File: config.mk
export PLATFORM = asap7
export DESIGN_NAME = repne_cmps_sequencer
export DESIGN_NICKNAME = d
export VERILOG_FILES = /design/src/rtl/repne_cmps_sequencer.sv
export SDC_FILE = /design/constraint.sdc
export NUM_CORES = 1
export LEC_CHECK = 0
export ABC_AREA = 1
export BUFFER_PORTS_ARGS = -buffer_cell BUFx3_ASAP7_75t_R
export CAP_MARGIN = 20
export CORE_MARGIN = 0.75
export CORE_UTILIZATION = 45
export CORNER = TC
export CTS_CLUSTER_SIZE = 12
export DETAILED_ROUTE_END_ITERATION = 16
export GPL_TIMING_DRIVEN = 0
export PLACE_DENSITY_LB_ADDON = 0.2
export SYNTH_ARGS = -nofsm -noshare
export SYNTH_HDL_FRONTEND = slang
export SYNTH_SLANG_ARGS = --single-unit
export TNS_END_PERCENT = 100
File: constraint.sdc
# times in ps, capacitances in fF
create_clock -name CLK -period 300 [get_ports CLK]
set_input_delay 15 -clock CLK [delete_from_list [all_inputs] [get_ports CLK]]
set_output_delay 15 -clock CLK [all_outputs]
set_load 0.5 [all_outputs]
File: src/rtl/repne_cmps_sequencer.sv
// REPNE CMPS micro-op sequencer: expands a decoded CMPS into FIRST/SECOND micro-ops
// and, under REPNE, repeats the pair until writeback signals termination.
module repne_cmps_sequencer (
  input  logic        CLK,
  input  logic        CLR,
  input  logic        D_V,
  input  logic        D_IS_CMPS,
  input  logic        D_REPNE,
  output logic        d_ready,
  output logic        UOP_V,
  input  logic        UOP_READY,
  output logic        CS_IS_CMPS_FIRST_UOP_ALL,
  output logic        CS_IS_CMPS_SECOND_UOP_ALL,
  output logic        d2_repne,
  input  logic        WB_CMPS_SECOND_DONE,
  input  logic        wb_repne_terminate_all,
  input  logic        wb_flush,
  output logic [15:0] iter_count,
  output logic        busy
);

  typedef enum logic [1:0] {S_IDLE, S_FIRST, S_SECOND, S_WAIT_WB} state_t;

  state_t      state_q, state_d;
  logic        repne_q, repne_d;
  logic [15:0] iter_d;
  logic        pass;
  logic        uop_v_d, first_d, second_d, d2_d;

  assign d_ready = (state_q == S_IDLE);

  always_comb begin
    state_d = state_q;
    repne_d = repne_q;
    iter_d  = iter_count;
    pass    = 1'b0;
    case (state_q)
      S_IDLE: begin
        if (D_V) begin
          if (D_IS_CMPS) begin
            state_d = S_FIRST;
            repne_d = D_REPNE;
            iter_d  = 16'h0000;
          end else begin
            pass = 1'b1;
          end
        end
      end
      S_FIRST:  if (UOP_READY) state_d = S_SECOND;
      S_SECOND: if (UOP_READY) state_d = repne_q ? S_WAIT_WB : S_IDLE;
      S_WAIT_WB: begin
        if (WB_CMPS_SECOND_DONE) begin
          if (iter_count != 16'hFFFF) iter_d = iter_count + 16'd1;
          state_d = wb_repne_terminate_all ? S_IDLE : S_FIRST;
        end
      end
      default: state_d = S_IDLE;
    endcase
    // Flush wins over everything, including an accept in IDLE and a retiring done.
    if (wb_flush) begin
      state_d = S_IDLE;
      repne_d = repne_q;
      iter_d  = iter_count;
      pass    = 1'b0;
    end
  end

  // Outputs are precomputed from the next state so they leave straight from flops.
  always_comb begin
    first_d  = (state_d == S_FIRST);
    second_d = (state_d == S_SECOND);
    uop_v_d  = pass | first_d | second_d;
    d2_d     = (first_d | second_d) & repne_d;
  end

  always_ff @(posedge CLK) begin
    if (!CLR) begin
      state_q                   <= S_IDLE;
      repne_q                   <= 1'b0;
      iter_count                <= 16'h0000;
      UOP_V                     <= 1'b0;
      CS_IS_CMPS_FIRST_UOP_ALL  <= 1'b0;
      CS_IS_CMPS_SECOND_UOP_ALL <= 1'b0;
      d2_repne                  <= 1'b0;
      busy                      <= 1'b0;
    end else begin
      state_q                   <= state_d;
      repne_q                   <= repne_d;
      iter_count                <= iter_d;
      UOP_V                     <= uop_v_d;
      CS_IS_CMPS_FIRST_UOP_ALL  <= first_d;
      CS_IS_CMPS_SECOND_UOP_ALL <= second_d;
      d2_repne                  <= d2_d;
      busy                      <= (state_d != S_IDLE);
    end
  end

endmodule

==> results.cfg, run 1 <==
[synthesis]
yosysTopAreaCellShare_pct = 28.9
netlist_instances = 205
synthAdderAreaFrac_pct = 0
synth_compound_area_share_pct = 22.1
synth_simple_gate_area_share_pct = 36.3
synth.area.top_cells = DFFHQNx1 (29%), AOI21x1 (12%), NAND2x1 (12%), NOR2x1 (9.7%), INVx1 (6.0%)
synth_comb_area_leader = simple AND/OR/NAND/NOR gates
synth-warning-count = 1
netlist_area_um2 = 24.2
ys_ff_latch = 24
post-synth-top-area-cell = DFFHQNx1
yosysSeqAreaShare_pct = 28.9
synthXorXnorAreaFrac_pct = 2.65
synth_cell_type_count = 24
synthesis.nets = 214
syn_area_per_cell_um2 = 0.118

[clocking]
worstSkewPairLatency_ps = 51
cts-root-buf = BUFx2
cts_tree = done
clkSinkCount = 24
post_cts_resized = 0
numCtsBuffers = 3
clock_path_buffers = 2
clk_pin_slew_ps = 45
ctsHtreeMaxLevel = 1

[grt]
grt_max_degree = 15
gr-usage-all-layers_pct = 6.76
grt_pass1_vias = 1624
grt_overflow = 0
grt_pass1_wl_um = 679

[timing]
fmax_mhz = 3590
finClkSkew_ps = 5.10
rsz0062_at_grt = no
min_period_over_period_pct = 92.9
period_needed_ps = 279
final_max_slew_viol_count = 0
tightest_slew_ps = 84.9
hold_viol_final = 0
layout_setup_ws_ps = 21.3
holdWs_ps = 4.12
slew_headroom_pct = 73.5
tns_ps = 0
setup_violations = 0

[floorplanning]
placementRows = 26
die_h_um = 8.84
num_io_pins = 31
dieArea_um2 = 78.1
start_util_pct = 47.4
die_w_um = 8.84
core_um2 = 51.2

[setup_path]
r2r-start = iter_count[9]
crit_arrival_ps = 315
critPathTopFamily = simple AND/OR/NAND/NOR gates
r2r_end = iter_count[2]
worst_setup_path_start_kind = flip-flop
worst_path_max_delay_cell = DFFHQNx1
path_cells = NOR2x1, NAND2x1, NOR2x1, NAND2x1, OAI21x1, BUFx12f, INVx11, NAND2x1, AOI21x1
critPathMostFrequentCell = NAND2x1
critPathCaptureType = flip-flop
r2r_cells = 9
r2r_setup_slack_ps = 21
path_buf_inv = 2
required_ps = 336
criticalPathCategory = flip-flop to flip-flop
critical_path.max_fanout = 10
cpPeakStageDelay_ps = 77

[placed_design]
place.gp.congestion = 0.540
io_buffers = 30
dpl_cell_area_um2 = 28.4
place_ws_ps = 6.61
hpwl_um = 313

[power]
ir_worst_vdd_mv = 1.76
p_leak_nw = 28.1
p_per_area_nw_per_um2 = 5410
p_total_uw = 160

[route]
drt_drc_violations_left = 0
wl_m4_um = 22
avgRoutedWirePerCell_um = 1.29
vias = 1679
antenna_left = 0
totalWireLength_um = 392
routedLengthm2_um = 174
via_per_inst = 5.54
dr.pass1.iters = 2
first_iter_violations = 13
wl_m3_um = 183

[worst_hold_path]
holdPathEnd = UOP_V
min-delay-start = D_V
hold_class = input port to flip-flop
hold_depth = 5

[finish]
fill_cells = 314
syn2layout_area_growth_pct = 22.2
antenna_cells = 0
drive_gt1_share_pct = 31.9
fin_area_um2 = 29.6
final_nets = 261

[status]
status = complete, no violations

[job]
maxCapViolations = 0
worst register-to-register path: stages, from the launching register on:
cell and delay [ps]:
DFFHQNx1 77, NOR2x1 26, NAND2x1 28, NOR2x1 28, NAND2x1 18, OAI21x1 20
BUFx12f 29, INVx11 14, NAND2x1 12, AOI21x1 12
worst max-delay path by stage:
stage,start,to,depth (start not counted)
finish,iter_count[9],iter_count[2],9
global route,iter_count[9],iter_count[1],9
CTS,iter_count[0],iter_count[7],9
detailed placement,iter_count[0],iter_count[8],9
global placement,iter_count[0],iter_count[8],9
floorplan,iter_count[0],iter_count[9],8
layout by cell type (no fill, tap or decap), types with 2 or more instances in the layout:
master / synthesis / routed
OA21x2: 6 / 6
AND3x1: 3 / 3
AO21x1: 4 / 4
NOR2x2: 8 / 8
INVx2: 3 / 3
NOR2x1: 27 / 27
XOR2x2: 3 / 3
AND2x2: 5 / 5
NOR3x1: 4 / 4
OAI21x1: 10 / 10
BUFx2: 3 / 13
NAND2x1: 33 / 33
BUFx3: 0 / 35
NAND3x1: 3 / 3
AOI21x1: 25 / 25
OR3x1: 3 / 3
NAND2x2: 2 / 2
DFFHQNx1: 24 / 24
INVx1: 33 / 33
logic make-up (layout without fill, tap and decap cells):
group,count (synthesis),count (layout)
and+or+nand+nor,88,88
AOI/OAI and AO/OA,47,47
buffers and inverters,42,88
DFF,24,24
xor gates and xnor gates,4,4
report_power, final:
| group | total [mW] | internal (mW) | switching, mW | leakage, nW |
|---|---|---|---|---|
| logic | 0.0214 | 0.00903 | 0.0123 | 22.5 |
| clock network | 0.0429 | 0.0119 | 0.0310 | 0.281 |
| registers | 0.0960 | 0.0952 | 0.000739 | 5.27 |
routing by layer:
metal  track usage, %  share of wire [%]  vias to the layer above
M1                  -                  -                      726
M2               15.4                 44                      884
M3               13.1                 47                       48
M4               1.97                5.6                       21
M5               2.24                3.1                        0
M6                  0                  0                        0
M7                  0                  0                        -
registers in the layout (all words and copies together), names as in the netlist:
signal                     cells
CS_IS_CMPS_FIRST_UOP_ALL       1
CS_IS_CMPS_SECOND_UOP_ALL      1
UOP_V                          1
busy                           1
d2_repne                       1
iter_count                    16
repne_q                        1
state_q                        2
layout make-up:
type,count,area (um2),share of cell area [%]
multi-input combinational,139,14.8,50.0
sequential,24,7.00,23.6
timing repair buffer,42,3.57,12.1
inverter,37,1.81,6.11
tap,52,1.52,5.12
buffer,5,0.627,2.12
clock buffer,3,0.219,0.739
clock inverter,1,0.0729,0.246
cell usage after synthesis:
| master | instances |
|---|---|
| DFFHQNx1 | 24 |
| AOI22x1 | 1 |
| BUFx12f | 1 |
| XOR2x2 | 3 |
| AO21x1 | 4 |
| BUFx2 | 3 |
| OA21x2 | 6 |
| INVx11 | 1 |
| XNOR2x2 | 1 |
| OR3x1 | 3 |
| OAI21x1 | 10 |
| AOI21x1 | 25 |
| NAND2x2 | 2 |
| NOR2x1 | 27 |
| AND3x1 | 3 |
| INVx1 | 33 |
| NOR2x2 | 8 |
| NAND2x1 | 33 |
| NAND3x1 | 3 |
| AOI211x1 | 1 |
| BUFx6f | 1 |
| INVx2 | 3 |
| NOR3x1 | 4 |
| AND2x2 | 5 |
what timing repair did:
item | in CTS | in global routing
endpoints found under the setup margin | 0 | 12
hold buffers | 7 | 0
endpoints found under the hold margin | 7 | 0
setup buffers | 0 | 5
through the flow:
step	util, %	std cells
final	57.9	303
after global routing	57.9	303
after CTS	57.0	298
after detailed placement	55.4	287
after global placement	55.4	287
after floorplan	-	205
(Power assumes the default switching activity.)
==> run 2: changes to the inputs <==
--- a/config.mk
+++ b/config.mk
@@ -8,7 +8,6 @@
 export ABC_AREA = 1
 export BUFFER_PORTS_ARGS = -buffer_cell BUFx3_ASAP7_75t_R
 export CAP_MARGIN = 20
-export CORE_MARGIN = 0.75
 export CORE_UTILIZATION = 45
 export CORNER = TC
 export CTS_CLUSTER_SIZE = 12
==> results.cfg, run 2 (synthesized netlist as in run 1, its figures left out) <==
[status]
status = complete, no violations

[setup_path]
critPathMostFrequentCell = NOR2x2
r2r_setup_slack_ps = 12
r2r_end = iter_count[12]
critPathCaptureType = flip-flop
cpPeakStageDelay_ps = 74
criticalPathCategory = flip-flop to flip-flop
path_cells = NOR2x2, NAND2x2, NOR2x2, NAND2x1, OAI21x1, BUFx12f, INVx11, AOI21x1, NOR2x2
critPathTopFamily = simple AND/OR/NAND/NOR gates
worst_path_max_delay_cell = DFFHQNx1
path_buf_inv = 2
crit_arrival_ps = 326
r2r-start = iter_count[1]
r2r_cells = 9
required_ps = 338
worst_setup_path_start_kind = flip-flop
critical_path.max_fanout = 10

[route]
vias = 1666
avgRoutedWirePerCell_um = 1.35
first_iter_violations = 21
via_per_inst = 5.63
wl_m3_um = 184
routedLengthm2_um = 168
totalWireLength_um = 401
dr.pass1.iters = 2
antenna_left = 0
wl_m4_um = 32
drt_drc_violations_left = 0

[placed_design]
hpwl_um = 321
place.gp.congestion = 0.498
io_buffers = 30

[timing]
setup_violations = 0
min_period_over_period_pct = 96.1
period_needed_ps = 288
slew_headroom_pct = 73.0
finClkSkew_ps = 4.21
tightest_slew_ps = 86.3
final_max_slew_viol_count = 0
hold_viol_final = 0
tns_ps = 0
rsz0062_at_grt = no
holdWs_ps = 2.76
fmax_mhz = 3470

[power]
p_comb_share_pct = 13.6
p_switching_uw = 40.8
p_per_area_nw_per_um2 = 5350
ir_worst_vdd_mv = 1.57
swShare_pct = 26.3
p_leak_nw = 27.1
power_frac_seq_pct = 61.7
p_int_uw = 115
clkPwrFrac_pct = 24.7

[clocking]
clkSinkCount = 24
clk_pin_slew_ps = 40
clock_path_buffers = 2
ctsHtreeMaxLevel = 1
numCtsBuffers = 3
cts-root-buf = BUFx2
cts_tree = done
worstSkewPairLatency_ps = 49

[finish]
antenna_cells = 0
final_nets = 255
syn2layout_area_growth_pct = 19.9
top_regs = iter_count (16), state_q (2)
largest_reg_flops = 16
final_cell_mix = INVx1 (33), NAND2x1 (33), BUFx3 (31), NOR2x1 (27), AOI21x1 (25)
drive_gt1_share_pct = 30.3
fill_cells = 312
regMostFlops = iter_count

[grt]
grt_pass1_vias = 1649
grt_max_degree = 13
busiest_layer = M2
gr-usage-all-layers_pct = 6.03
grt_overflow = 0
grt_use_m4_pct = 2.34
grt_pass1_wl_um = 685
grt_use_m2_pct = 13.8
grtUsagem3_pct = 11.5

[floorplanning]
num_io_pins = 31
die_h_um = 9.34
placementRows = 26
dieArea_um2 = 87.2
die_w_um = 9.34
core_um2 = 51.2
start_util_pct = 47.4

[worst_hold_path]
min-delay-start = wb_repne_terminate_all
holdPathEnd = CS_IS_CMPS_SECOND_UOP_ALL
hold_class = input port to flip-flop
hold_depth = 4

[job]
maxCapViolations = 0
-- run 2: cell types whose count changed in the layout (fill, tap and decap cells not counted) --
cell	delta
INVx3	-1
BUFx2	-2
BUFx3	-4
DFFHQNx2	+1
DFFHQNx1	-1
-- run 2: layout make-up --
cell class / count / area [um2] / area share, %
buffer: 5 / 0.627 / 2.16
clock buffer: 3 / 0.219 / 0.753
inverter: 37 / 1.81 / 6.22
multi-input combinational: 139 / 14.8 / 50.9
sequential: 24 / 7.01 / 24.1
tap: 52 / 1.52 / 5.22
timing repair buffer: 36 / 3.08 / 10.6
-- run 2: worst min-delay path: cells and delay by family --
kind / cells / cell delay [ps]
compound gates: 2 / 26
simple gates: 1 / 18
buf+inv: 1 / 14
-- run 2: per-stage QoR --
stage                     std cells  utilization (%)  power [mW]  instance area (um2)  setup slack (ps)
final                           296             56.8       0.155                 29.1              11.6
after CTS                       295             56.6       0.156                 29.0              2.98
after global placement          287             55.4       0.121                 28.4              6.86
after detailed placement        287             55.4       0.121                 28.4              6.48
after floorplan                 205                -       0.114                 24.2              25.8
after global routing            296             56.8       0.160                 29.1             0.718
-- run 2: worst max-delay path by stage --
stage / startpoint / end / cells after the start
floorplan: iter_count[0] / iter_count[9] / 8
global placement: iter_count[0] / iter_count[8] / 9
detailed placement: iter_count[0] / iter_count[8] / 9
CTS: iter_count[0] / iter_count[12] / 9
global route: iter_count[1] / iter_count[12] / 9
finish: iter_count[1] / iter_count[12] / 9
-- run 2: layer usage --
| layer | up-vias | share of wire (%) |
|---|---|---|
| M1 | 713 | - |
| M2 | 868 | 42 |
| M3 | 65 | 46 |
| M4 | 20 | 8.0 |
| M5 | 0 | 4.0 |
| M6 | 0 | 0 |
| M7 | - | 0 |
-- run 2: timing repair --
| item | 4_1_cts | 5_1_grt |
|---|---|---|
| gates resized for setup | 0 | 1 |
| hold buffers | 5 | 0 |
| endpoints found under the setup margin | 0 | 12 |
| endpoints found under the hold margin | 7 | 0 |
| setup buffers | 0 | 1 |
-- run 2: power by group through the flow --
stage,clock network [mW],logic (mW),registers [mW]
after floorplan,0,0.0141,0.100
after global placement,0,0.0202,0.100
after detailed placement,0,0.0203,0.100
after CTS,0.0391,0.0213,0.0960
after global routing,0.0415,0.0222,0.0960
final,0.0384,0.0211,0.0960
==> run 3: changes to the inputs <==
--- a/config.mk
+++ b/config.mk
@@ -13,7 +13,7 @@
 export CTS_CLUSTER_SIZE = 12
 export DETAILED_ROUTE_END_ITERATION = 16
 export GPL_TIMING_DRIVEN = 0
-export PLACE_DENSITY_LB_ADDON = 0.2
+export PLACE_DENSITY = 0.74
 export SYNTH_ARGS = -nofsm -noshare
 export SYNTH_HDL_FRONTEND = slang
 export SYNTH_SLANG_ARGS = --single-unit
==> constraint.sdc (replaced) <==
# times in ps, capacitances in fF
create_clock -name CLK -period 330 [get_ports CLK]
set_input_delay 16.5 -clock CLK [delete_from_list [all_inputs] [get_ports CLK]]
set_output_delay 16.5 -clock CLK [all_outputs]
set_load 0.5 [all_outputs]
==> results.cfg, run 3 (synthesized netlist as in run 1, its figures left out) <==
[setup_path]
cpPeakStageDelay_ps = 79
crit_arrival_ps = 331
critPathTopFamily = simple AND/OR/NAND/NOR gates
path_buf_inv = 2
worst_setup_path_start_kind = flip-flop
criticalPathCategory = flip-flop to flip-flop
required_ps = 365
critical_path.max_fanout = 10
critPathCaptureType = flip-flop
worst_path_max_delay_cell = DFFHQNx1
path_cells = NOR2x2, NAND2x2, NOR2x2, NAND2x1, OAI21x1, BUFx12f, INVx11, NAND2x1, AOI21x1

[floorplanning]
dieArea_um2 = 87.2
start_util_pct = 47.4
placementRows = 26
core_um2 = 51.2
die_h_um = 9.34
die_w_um = 9.34
num_io_pins = 31

[timing]
tns_ps = 0
min_period_over_period_pct = 89.6
finClkSkew_ps = 4.39
tightest_slew_ps = 86.3
hold_viol_final = 0
slew_headroom_pct = 73.0
final_max_slew_viol_count = 0
setup_violations = 0
period_needed_ps = 296
rsz0062_at_grt = no
fmax_mhz = 3380

[route]
dr.pass1.iters = 4
vias = 1675
totalWireLength_um = 397
antenna_left = 0
avgRoutedWirePerCell_um = 1.34
drt_drc_violations_left = 0
first_iter_violations = 13
via_per_inst = 5.66

[clocking]
worstSkewPairLatency_ps = 50
cts_setup_buffers = 0
clkSinkCount = 24
numCtsBuffers = 3
cts_tree = done
ctsHtreeMaxLevel = 1
clock_path_buffers = 2
cts-root-buf = BUFx2
clk_pin_slew_ps = 41

[finish]
syn2layout_area_growth_pct = 20.0
final_cell_mix = INVx1 (33), NAND2x1 (33), BUFx3 (30), NOR2x1 (27), AOI21x1 (25)
top_regs = iter_count (16), state_q (2)
antenna_cells = 0
regMostFlops = iter_count
utilization_pct = 56.8
drive_gt1_share_pct = 29.9
final_nets = 254
largest_reg_flops = 16

[grt]
grt_max_degree = 14
gr-usage-all-layers_pct = 5.97
grt_pass1_wl_um = 678
grt_overflow = 0
grt_pass1_vias = 1630

[power]
ir_worst_vdd_mv = 1.52
p_leak_nw = 26.9
p_per_area_nw_per_um2 = 5090
p_total_uw = 148

[worst_hold_path]
hold_class = input port to flip-flop

[placed_design]
place.gp.congestion = 0.513
io_buffers = 30
hpwl_um = 316

[job]
maxCapViolations = 0

[status]
status = complete, no violations
==> run 3: cell type report <==
type,instances,area [um2]
timing repair buffer,35,2.99
tap,52,1.52
buffer,5,0.627
clock buffer,4,0.335
multi-input combinational,139,14.8
sequential,24,7.00
inverter,37,1.81
fill,303,22.1
==> run 3: worst paths after layout <==
| check | start | slack [ps] | end | cells after the start |
|---|---|---|---|---|
| max | iter_count[0] | 34 | iter_count[3] | 9 |
| min | wb_repne_terminate_all | 4 | CS_IS_CMPS_SECOND_UOP_ALL | 4 |
| max reg2reg | iter_count[0] | 34 | iter_count[3] | 9 |
| min reg2reg | iter_count[11] | 70 | iter_count[11] | 2 |
==> run 3: metrics by stage <==
| stage | cell area (um2) | worst slack, ps | std cells | hold WS (ps) |
|---|---|---|---|---|
| final | 29.1 | 34.4 | 296 | 3.70 |
| after global routing | 29.1 | 19.5 | 296 | 3.64 |
| after CTS | 29.1 | 34.7 | 296 | 2.72 |
| after detailed placement | 28.4 | 39.1 | 287 | 47.4 |
| after global placement | 28.4 | 39.5 | 287 | 47.3 |
| after floorplan | 24.2 | 55.8 | 205 | 27.7 |
==> run 3: power by group <==
part	total, mW	switching [mW]	internal (mW)
clock	0.0414	0.0265	0.0150
combinational	0.0192	0.0112	0.00803
sequential	0.0872	0.000663	0.0866
total	0.148	0.0383	0.110
==> run 3: worst reg2reg max path: cells and delay by family (launching register included) <==
family | cells | stage delay, ps
and+or+nand+nor | 5 | 128
AOI/OAI and AO/OA | 2 | 33
DFF | 1 | 79
buffers and inverters | 2 | 43
==> run 3: timing repair <==
| action | CTS | global route |
|---|---|---|
| resized for setup | 0 | 0 |
| hold buffers | 5 | 0 |
| endpoints found under the hold margin | 7 | 0 |
==> run 3: routing by layer <==
metal	track usage, %	wire length (um)
M6	0	0
M7	0	0
M2	13.5	169
M5	2.69	19
M3	11.5	186
M4	1.36	23
